`src/rtl/alu_issue_unit.sv`:
```
// Two-stage issue unit in front of an external 32-bit RISC-V ALU: decode into E, capture result in R.
// Optional overflow trap enabled by defining ALU_OVF_TRAP_EN (adds port out_ovf_trap).
module alu_issue_unit #(
  parameter int Width = 32
) (
  input  logic             clk,
  input  logic             reset,
  input  logic             in_valid,
  output logic             in_ready,
  input  logic [6:0]       in_opcode,
  input  logic [2:0]       in_funct3,
  input  logic             in_funct7b5,
  input  logic [Width-1:0] in_pc,
  input  logic [Width-1:0] in_rs1,
  input  logic [Width-1:0] in_rs2,
  input  logic [Width-1:0] in_imm,
  input  logic [4:0]       in_rd,
  input  logic             flush,
  output logic [3:0]       alu_ctrl,
  output logic [Width-1:0] alu_a,
  output logic [Width-1:0] alu_b,
  input  logic [Width-1:0] alu_y,
  input  logic             alu_zero,
  input  logic             alu_carry,
  input  logic             alu_overflow,
  output logic             out_valid,
  input  logic             out_ready,
  output logic [Width-1:0] out_result,
  output logic [4:0]       out_rd,
  output logic             out_we,
  output logic             out_mem,
  output logic             out_br_taken,
  output logic [Width-1:0] out_br_target,
`ifdef ALU_OVF_TRAP_EN
  output logic             out_ovf_trap,
`endif
  output logic             out_illegal
);

  localparam logic [3:0] C_AND = 4'b0000, C_OR = 4'b0001, C_ADD = 4'b0010, C_SLL = 4'b0011,
                         C_SLT = 4'b0100, C_SLTU = 4'b0101, C_SUB = 4'b0110, C_XOR = 4'b0111,
                         C_SRL = 4'b1000, C_SRA = 4'b1010;

  logic [3:0]       dec_ctrl;
  logic [Width-1:0] dec_a, dec_b;
  logic             dec_we, dec_mem, dec_br, dec_ill, dec_ovf;

  logic             e_valid, r_valid;
  logic [3:0]       e_ctrl;
  logic [Width-1:0] e_a, e_b, e_pc4, e_target;
  logic [4:0]       e_rd;
  logic             e_we, e_mem, e_br, e_br_lt, e_br_inv, e_ill;
  logic             e_advance, accept, br_cond, taken;

  // Shared funct3 -> ALU op table for R and I formats; funct7b5 only matters for SUB/SRA.
  function automatic logic [3:0] arith_ctrl(input logic [2:0] f3, input logic alt);
    case (f3)
      3'b000:  arith_ctrl = alt ? C_SUB : C_ADD;
      3'b001:  arith_ctrl = C_SLL;
      3'b010:  arith_ctrl = C_SLT;
      3'b011:  arith_ctrl = C_SLTU;
      3'b100:  arith_ctrl = C_XOR;
      3'b101:  arith_ctrl = alt ? C_SRA : C_SRL;
      3'b110:  arith_ctrl = C_OR;
      default: arith_ctrl = C_AND;
    endcase
  endfunction

  always_comb begin
    dec_ctrl = C_ADD;
    dec_a    = in_rs1;
    dec_b    = in_rs2;
    dec_we   = 1'b0;
    dec_mem  = 1'b0;
    dec_br   = 1'b0;
    dec_ill  = 1'b0;
    dec_ovf  = 1'b0;
    case (in_opcode)
      7'b0110011: begin
        dec_we   = 1'b1;
        dec_ctrl = arith_ctrl(in_funct3, in_funct7b5);
        dec_ovf  = (in_funct3 == 3'b000);
        if (in_funct3 == 3'b001 || in_funct3 == 3'b101)
          dec_b = {{(Width-5){1'b0}}, in_rs2[4:0]};
        if (in_funct7b5 && in_funct3 != 3'b000 && in_funct3 != 3'b101)
          dec_ill = 1'b1;
      end
      7'b0010011: begin
        // imm[10] aliases funct7b5, so it only selects SRAI, never SUBI.
        dec_we   = 1'b1;
        dec_b    = in_imm;
        dec_ctrl = arith_ctrl(in_funct3, in_funct7b5 && in_funct3 == 3'b101);
        if (in_funct3 == 3'b001 || in_funct3 == 3'b101)
          dec_b = {{(Width-5){1'b0}}, in_imm[4:0]};
      end
      7'b0000011, 7'b0100011: begin
        dec_b   = in_imm;
        dec_mem = 1'b1;
      end
      7'b0110111: begin
        dec_a  = '0;
        dec_b  = in_imm;
        dec_we = 1'b1;
      end
      7'b0010111: begin
        dec_a  = in_pc;
        dec_b  = in_imm;
        dec_we = 1'b1;
      end
      7'b1100011: begin
        dec_br = 1'b1;
        case (in_funct3[2:1])
          2'b00:   dec_ctrl = C_SUB;
          2'b10:   dec_ctrl = C_SLT;
          2'b11:   dec_ctrl = C_SLTU;
          default: dec_ill  = 1'b1;
        endcase
      end
      default: dec_ill = 1'b1;
    endcase
    if (dec_ill) begin
      dec_ctrl = C_ADD;
      dec_we   = 1'b0;
      dec_mem  = 1'b0;
      dec_br   = 1'b0;
      dec_ovf  = 1'b0;
    end
  end

  assign e_advance = e_valid && (!r_valid || out_ready);
  assign in_ready  = !e_valid || e_advance;
  assign accept    = in_valid && in_ready;
  assign alu_ctrl  = e_ctrl;
  assign alu_a     = e_a;
  assign alu_b     = e_b;
  assign out_valid = r_valid;

  always_ff @(posedge clk or posedge reset) begin
    if (reset) begin
      e_valid <= 1'b0;  e_ctrl <= '0;     e_a <= '0;       e_b <= '0;
      e_pc4 <= '0;      e_target <= '0;   e_rd <= '0;      e_we <= 1'b0;
      e_mem <= 1'b0;    e_br <= 1'b0;     e_br_lt <= 1'b0; e_br_inv <= 1'b0;
      e_ill <= 1'b0;
    end else if (flush) begin
      e_valid <= 1'b0;
    end else if (accept) begin
      e_valid  <= 1'b1;
      e_ctrl   <= dec_ctrl;
      e_a      <= dec_a;
      e_b      <= dec_b;
      e_pc4    <= in_pc + Width'(4);
      e_target <= in_pc + in_imm;
      e_rd     <= in_rd;
      e_we     <= dec_we;
      e_mem    <= dec_mem;
      e_br     <= dec_br;
      e_br_lt  <= in_funct3[2];
      e_br_inv <= in_funct3[0];
      e_ill    <= dec_ill;
    end else if (e_advance) begin
      e_valid <= 1'b0;
    end
  end

  // Odd funct3 inverts the base condition (BNE/BGE/BGEU).
  assign br_cond = e_br_lt ? alu_y[0] : alu_zero;
  assign taken   = e_br && (br_cond ^ e_br_inv);

`ifdef ALU_OVF_TRAP_EN
  logic e_ovf, trap, unused_flags;
  assign trap         = e_ovf && alu_overflow;
  assign unused_flags = alu_carry;

  always_ff @(posedge clk or posedge reset) begin
    if (reset)                    e_ovf <= 1'b0;
    else if (!flush && accept)    e_ovf <= dec_ovf;
  end

  always_ff @(posedge clk or posedge reset) begin
    if (reset)                    out_ovf_trap <= 1'b0;
    else if (!flush && e_advance) out_ovf_trap <= trap;
  end
`else
  logic trap, unused_flags;
  assign trap         = 1'b0;
  assign unused_flags = ^{alu_carry, alu_overflow, dec_ovf};
`endif

  always_ff @(posedge clk or posedge reset) begin
    if (reset) begin
      r_valid <= 1'b0;      out_result <= '0;  out_rd <= '0;        out_we <= 1'b0;
      out_mem <= 1'b0;      out_br_taken <= 1'b0;  out_br_target <= '0;  out_illegal <= 1'b0;
    end else if (flush) begin
      r_valid <= 1'b0;
    end else if (e_advance) begin
      r_valid       <= 1'b1;
      out_result    <= e_br ? e_pc4 : alu_y;
      out_rd        <= e_rd;
      out_we        <= e_we && !trap;
      out_mem       <= e_mem;
      out_br_taken  <= taken;
      out_br_target <= e_target;
      out_illegal   <= e_ill;
    end else if (out_ready) begin
      r_valid <= 1'b0;
    end
  end

endmodule

```
`config.mk`:
```
export PLATFORM = asap7
export DESIGN_NAME = alu_issue_unit
export DESIGN_NICKNAME = d
export VERILOG_FILES = /design/src/rtl/alu_issue_unit.sv
export SDC_FILE = /design/constraint.sdc
export NUM_CORES = 1
export LEC_CHECK = 0
export BUFFER_PORTS_ARGS = -buffer_cell BUFx2_ASAP7_75t_R
export CORE_ASPECT_RATIO = 0.7
export CORE_MARGIN = 1.2
export CORE_UTILIZATION = 53
export CORNER = TC
export CTS_BUF_LIST = BUFx8_ASAP7_75t_R BUFx16f_ASAP7_75t_R
export CTS_CLUSTER_SIZE = 20
export DETAILED_ROUTE_END_ITERATION = 12
export HOLD_SLACK_MARGIN = 6.0
export PLACE_DENSITY_LB_ADDON = 0.08
export SLEW_MARGIN = 30
export SYNTH_ARGS = -nofsm -noshare
export SYNTH_HDL_FRONTEND = slang
export SYNTH_SLANG_ARGS = --single-unit
```
`constraint.sdc`:
```
# times in ps, capacitances in fF
create_clock -name clk -period 720 [get_ports clk]
set_input_delay 0 -clock clk [delete_from_list [all_inputs] [get_ports clk]]
set_output_delay 0 -clock clk [all_outputs]
set_load 5 [all_outputs]
```
==> results.txt, run 1 <==
----------------------------------------------------
[Finish]
  Most frequent cells in the layout ... BUFx2 (897), INVx1 (238), DFFASRHQNx1 (218), TIEHIx1 (218), NAND2x1 (135)
  Layout Cell Area excl Fill ... between 200 and 300 um2
  Most common cell after layout, fill and taps aside ... BUFx2
  Ratio of cells with drive above 1 in the final layout ... 0.5387
  Layout Area Growth over Synthesis ... 40.63%
  Number of filler instances in the final layout ... 1680
  Antenna cell count ... 0
  Net count of the finished layout ... between 2000 and 3000

[Run status]
  Outcome ... finished clean

[Synth]
  Post-synthesis instance area ... 197.6 um2
  Synthesized area divided by synthesized cell count ... 0.1381 um2
  Number of register bits inferred by synthesis ... about 220
  Synth async-reset ratio ... 1.000
  Ranking of synthesized cells by area ... DFFASRHQNx1 (42%), OA21x2 (6.4%), NAND2x1 (6.0%)
  Dominant cell type by area after synthesis ... DFFASRHQNx1
  Top cell type's share of synthesized area ... 0.4182
  Most instantiated flip-flop cell in the synthesis netlist ... DFFASRHQNx1
  Synthesized instance count ... between 1000 and 1500
  Count of synthesis-stage warnings from yosys ... 1
  Sequential share of the synthesized area ... 0.4182
  Number of library cell types mapped by synthesis ... 40

[Min path]
  Hold Crit Endpoint ... e_target[16]$_DFFE_PP0P_
  Number of cells on the worst hold path ... 5
  Min-delay src ... in_pc[16]
  Kind of path behind the tightest hold check ... in2reg

[Die]
  Die extent in x ... between 20 and 30 um
  Die outline area ... ~470 um2
  Initial cell density of the core ... 0.5392
  Standard-cell rows ... between 50 and 60
  Top-level I/O count ... 327
  Die extent in y ... roughly 19 um
  Core area ... 366.5 um2

[Worst setup path]
  Kind of start point of the critical path ... flop
  Minimum setup slack among reg-to-reg paths ... a little under 300 ps
  Number of buffer and inverter instances along the worst setup path ... 6
  Endpoint of the worst-slack reg-to-reg timing path ... alu_b[6]$_DFFE_PP0P_
  Worst path cell trace ... OR3x1 -> INVx1 -> OR3x1 -> BUFx6f -> BUFx6f -> BUFx6f -> AO221x1 -> BUFx2 -> OA21x2 -> BUFx2
  Critical path data arrival time ... 493 ps
  Largest delay contributor family on the critical path ... buffers and inverters
  Peak fanout along the critical path ... 44
  Classification of the worst setup path ... reg2reg
  CP endpoint kind ... flop
  Cell seen most often among critical-path stages ... BUFx6f
  Cell with the largest stage delay on the worst path ... DFFASRHQNx1
  Required time of the worst setup path ... just under 800 ps
  Source of the worst register-to-register timing path ... out_valid$_DFFE_PP0P_
  CP peak stage delay ... approximately 73 ps
  R2r worst-path depth ... 10

[Power and ir drop]
  Power density over the cells ... around 4000 mW/mm2
  Static leakage ... 211.2 nW
  Peak supply drop ... roughly 2 mV

[Drt]
  Number of design rule violations left after detail routing ... 0
  Post-DR vias/cell ... between 7 and 8
  1st-iter DRT viols ... ~530
  Initial DRT Pass Iterations ... 4
  Remaining antenna violation count after routing ... 0
  Wire length per cell after detailed routing ... roughly 2.4 um
  Total wire length ... roughly 6400 um
  Via count of the routed design ... ~19000

[GRT]
  Wire length of the first global-routing pass ... roughly 8800 um
  Overall overflow remaining after global route ... 0
  Overall track demand over capacity in global routing ... 0.1472
  Via count of the first global-routing pass ... about 16000
  Pin count of the biggest net entering global routing ... between 100 and 150

[Placed design]
  HPWL after DPL ... between 4000 and 5000 um
  Post-DP Area ... approximately 230 um2
  Routability congestion estimate from global placement ... around 0.61
  Count of input and output buffers ... around 320

[Clock tree]
  Post-CTS repair timing setup buffer count ... 0
  Clk sink count ... 218
  Clock tree from TritonCTS ... built
  Buffers from clock root to sink, at most ... 3
  Clock transition at the register clock pins on the worst setup and hold paths after CTS ... ~16 ps
  Insertion delay to the later sink of the worst-skew pair ... roughly 82 ps
  Cells resized by post-CTS repair ... 0
  Max H-tree Level ... 1
  Clock tree root driver cell ... BUFx8
  Clock buffers created by TritonCTS ... 14

[Timing]
  Final Cycle Share ... 0.5972
  Max Fclk ... 2.325 GHz
  Slew at the pin with the worst max-slew slack ... 223.5 ps
  Final-layout setup total negative slack ... 0 ps
  Tmin final ... between 400 and 500 ps
  Fin Clk Skew ... slightly below 8 ps
  Total of endpoints with negative setup slack in the final report ... 0
  Final hold violation count ... 0
  Rel. slew slack ... 0.3015
  Max Transition Viols Final ... 0
  RSZ-0062 raised after global routing ... false

[Flow run]
  Count of maximum capacitance violations ... 0

----------------------------------------------------
## layer usage
layer / track usage / wire length, um / share of wire
M4: 0.06089 / 1129 / 0.18
M7: 0 / 0 / 0
M2: 0.3653 / 2092 / 0.33
M6: 0.001168 / 6 / 0.00094
M5: 0.04001 / 321 / 0.050
M3: 0.2643 / 2842 / 0.44
## kinds of logic (layout without fill, tap and decap cells)
| logic type | after synthesis | count (layout) | share of synthesized area |
|---|---|---|---|
| other | 1 | 218 | 0.0002214 |
| buffers and inverters | 317 | 1173 | 0.08250 |
| AND/OR/NAND/NOR | 375 | 375 | 0.1750 |
| XOR/XNOR | 72 | 72 | 0.05852 |
| flip-flops | 218 | 218 | 0.4182 |
| adder cells (fa/ha/maj) | 29 | 29 | 0.01963 |
| AO/OA/AOI/OAI | 419 | 419 | 0.2459 |
## worst max-delay path by stage
stage	endpoint	cells after the start	startpoint	slack [ps]
after global routing	alu_b[6]$_DFFE_PP0P_	10	out_valid$_DFFE_PP0P_	274
after floorplan	alu_a[0]$_DFFE_PP0P_	1	reset	121
after global placement	alu_b[5]$_DFFE_PP0P_	6	out_valid$_DFFE_PP0P_	311
after CTS	alu_b[6]$_DFFE_PP0P_	10	out_valid$_DFFE_PP0P_	304
after detailed placement	alu_b[6]$_DFFE_PP0P_	8	out_valid$_DFFE_PP0P_	344
final	alu_b[6]$_DFFE_PP0P_	10	out_valid$_DFFE_PP0P_	290
## cell usage after synthesis (all sizes together) (28+ instances only)
cell,count
DFFASRHQN,218
AND2,85
MAJ,28
INV,237
NAND2,135
AOI21,84
XOR2,43
AO221,37
OR3,42
BUF,80
XNOR2,29
AND3,46
OA21,124
AO21,57
OA211,76
## worst reg2reg max path, stage by stage, from the launching register on
cell and delay, ps:
DFFASRHQNx1 73, OR3x1 43, INVx1 17, OR3x1 57
BUFx6f 41, BUFx6f 25, BUFx6f 42, AO221x1 51
BUFx2 22, OA21x2 23, BUFx2 19
## cell type report
| cell class | instances | area [um2] | share of cell area |
|---|---|---|---|
| multi-input combinational | 895 | 98.60 | 0.3549 |
| timing repair buffer | 919 | 68.77 | 0.2475 |
| clock buffer | 15 | 4.374 | 0.01574 |
| inverter | 237 | 10.41 | 0.03746 |
| tie | 218 | 9.535 | 0.03432 |
| sequential | 218 | 82.64 | 0.2974 |
| tap | 118 | 3.441 | 0.01238 |
| clock inverter | 2 | 0.08748 | 0.0003148 |
## registers in the layout (all words and copies together) (netlist names), 4 cells and up
name and flops:
out_rd 5, e_rd 5, out_br_target 32, out_result 32
alu_ctrl 4, alu_a 32, e_target 32, alu_b 32
e_pc4 32
## stage by stage
step | hold slack, ps | worst slack (ps) | power [mW] | cells | util
2_1_floorplan | 10.09 | 121.0 | 0.7229 | 1648 | -
3_3_place_gp | 18.69 | 310.7 | 0.8199 | 2023 | 0.6268
3_5_place_dp | 18.75 | 344.3 | 0.8244 | 2029 | 0.6301
4_1_cts | -40.97 | 304.4 | 1.116 | 2457 | 0.7240
5_1_grt | 6.869 | 274.0 | 1.174 | 2622 | 0.7583
6_report | 6.912 | 290.0 | 1.144 | 2622 | 0.7583
## timing repair
item / CTS / global route
hold buffers: 411 / 162
hold endpoints to repair: 215 / 111
endpoints found under the setup margin: 0 / 0
## power breakdown
group / internal [mW] / switching (mW) / leakage (nW)
clock network: 0.129 / 0.124 / 6.91
logic: 0.205 / 0.242 / 163
registers: 0.401 / 0.0427 / 41.0
Power figures use the tool's default switching activity.
==> run 2: changes to the inputs <==
- CORE_UTILIZATION: 53 -> 51
- clock period: 720 -> 356 ps (I/O delays scaled with it)
==> results.txt, run 2 (synthesis results as in run 1) <==
----------------------------------------------------
[Drt]
  Length of routed wiring on M2 ... between 2000 and 2500 um
  Routed length on M3 ... 2841 um
  Post-DR vias/cell ... between 7 and 8
  1st-iter DRT viols ... between 400 and 500
  Via count of the routed design ... around 19000
  Total wire length ... 6262 um
  Number of design rule violations left after detail routing ... 0
  Wire length per cell after detailed routing ... about 2.3 um
  Remaining antenna violation count after routing ... 0
  Initial DRT Pass Iterations ... 5
  Detail Route M4 WL ... ~960 um

[Timing]
  Max Transition Viols Final ... 0
  Max Fclk ... ~2.8 GHz
  Tmin final ... ~350 ps
  Rel. slew slack ... 0.3850
  Slew at the pin with the worst max-slew slack ... between 150 and 200 ps
  Worst hold margin ... ~7.4 ps
  Final hold violation count ... 0
  Final Cycle Share ... 0.9932
  Fin Clk Skew ... 7.563 ps
  Total of endpoints with negative setup slack in the final report ... 0

[Worst setup path]
  Peak fanout along the critical path ... 19
  CP endpoint kind ... flop
  Critical path data arrival time ... around 420 ps
  R2r worst-path depth ... 9
  Kind of start point of the critical path ... flop
  Required time of the worst setup path ... 419 ps
  Classification of the worst setup path ... reg2reg

[Min path]
  Kind of path behind the tightest hold check ... in2reg
  Number of cells on the worst hold path ... 4

[Power and ir drop]
  Peak supply drop ... 4.147 mV
  Overall power of the completed layout ... between 2 and 2.5 mW
  Static leakage ... about 220 nW
  Power density over the cells ... just over 8000 mW/mm2

[Clock tree]
  Clock transition at the register clock pins on the worst setup and hold paths after CTS ... 16 ps
  Max H-tree Level ... 1
  Clock tree root driver cell ... BUFx8
  Insertion delay to the later sink of the worst-skew pair ... 83 ps
  Buffers from clock root to sink, at most ... 3
  Clock buffers created by TritonCTS ... 14
  Clock tree from TritonCTS ... built
  Clk sink count ... 218

[Die]
  Top-level I/O count ... approximately 330
  Die extent in y ... 18.87 um
  Die outline area ... just under 500 um2
  Standard-cell rows ... 60
  Core area ... 379.7 um2
  Initial cell density of the core ... 0.5204
  Die extent in x ... 25.93 um

[Placed design]
  HPWL after DPL ... approximately 4200 um
  Post-DP Area ... about 230 um2
  Routability congestion estimate from global placement ... between 0.6 and 0.7
  Count of input and output buffers ... about 320

[GRT]
  Wire length of the first global-routing pass ... around 9000 um
  Pin count of the biggest net entering global routing ... just over 70
  Overall overflow remaining after global route ... 0
  Via count of the first global-routing pass ... around 16000
  Overall track demand over capacity in global routing ... 0.1405

[Finish]
  Antenna cell count ... 0
  Number of filler instances in the final layout ... 1841
  Layout Cell Area excl Fill ... approximately 280 um2
  Layout Area Growth over Synthesis ... 42.53%
  Area of combinational cells with multiple inputs ... between 90 and 100 um2
  Most frequent cells in the layout ... BUFx2 (938), INVx1 (236), DFFASRHQNx1 (218), TIEHIx1 (218), NAND2x1 (135)
  Ratio of cells with drive above 1 in the final layout ... 0.5488
  Net count of the finished layout ... between 2000 and 3000
  Footprint of the flip-flops and latches ... about 83 um2
  Final core utilization ... 0.7417
  Most common cell after layout, fill and taps aside ... BUFx2

[Flow run]
  Count of maximum capacitance violations ... 0

[Run status]
  Outcome ... finished clean

----------------------------------------------------
run 2: layout make-up:
cell class | count | share of cell area
Timing Repair Buffer | 969 | 0.2565
Tap cell | 120 | 0.01243
Multi-Input combinational cell | 895 | 0.3506
Clock buffer | 16 | 0.01615
Tie cell | 218 | 0.03386
Inverter | 237 | 0.03707
Sequential cell | 218 | 0.2935
run 2: report_power, final:
group          internal [mW]  switching [mW]  leakage (nW)  total, mW
sequential             0.812          0.0890          41.0      0.901
combinational          0.430           0.490           167      0.920
clock                  0.270           0.250          7.09      0.519
total                   1.51           0.828           215       2.34
run 2: layer usage:
layer | up-vias | part of all wire | GRT usage
M1 | 6809 | - | -
M2 | 10160 | 0.35 | 0.3482
M3 | 1756 | 0.45 | 0.2512
M4 | 276 | 0.15 | 0.05827
M5 | 4 | 0.042 | 0.03835
M6 | 0 | 0.0014 | 0.001996
M7 | - | 0 | 0
run 2: worst paths after layout:
check / from / to / slack (ps)
max in group asynchronous: reset / alu_a[7]$_DFFE_PP0P_ / 275
worst max-delay path: out_valid$_DFFE_PP0P_ / alu_b[10]$_DFFE_PP0P_ / 2
min in group asynchronous: reset / out_br_target[2]$_DFFE_PP0P_ / 20
worst min-delay path: in_opcode[5] / e_ill$_DFFE_PP0P_ / 7
worst max register to register: out_valid$_DFFE_PP0P_ / alu_b[10]$_DFFE_PP0P_ / 2
worst min register to register: alu_ctrl[2]$_DFFE_PP0P_ / alu_ctrl[2]$_DFFE_PP0P_ / 58
run 2: metrics by stage:
step	setup TNS [ps]	cells	setup WS (ps)
after floorplan	0	1648	30.17
after global placement	0	2037	27.73
after detailed placement	0	2037	28.39
after CTS	0	2466	4.559
after global routing	-4.521	2673	-1.762
final	0	2673	2.428
run 2: timing repair:
| item | in CTS | in global routing |
|---|---|---|
| hold buffers | 413 | 202 |
| setup endpoints to repair | 0 | 36 |
| hold endpoints to repair | 329 | 104 |
| setup buffers | 0 | 5 |
run 2: worst max-delay path, cell delays in order (launching register included):
cell,delay [ps]
DFFASRHQNx1,68
OR3x1,42
INVx1,16
OR3x1,34
BUFx6f,36
BUFx6f,30
AO221x1,29
BUFx2,22
OA21x2,23
BUFx2,19
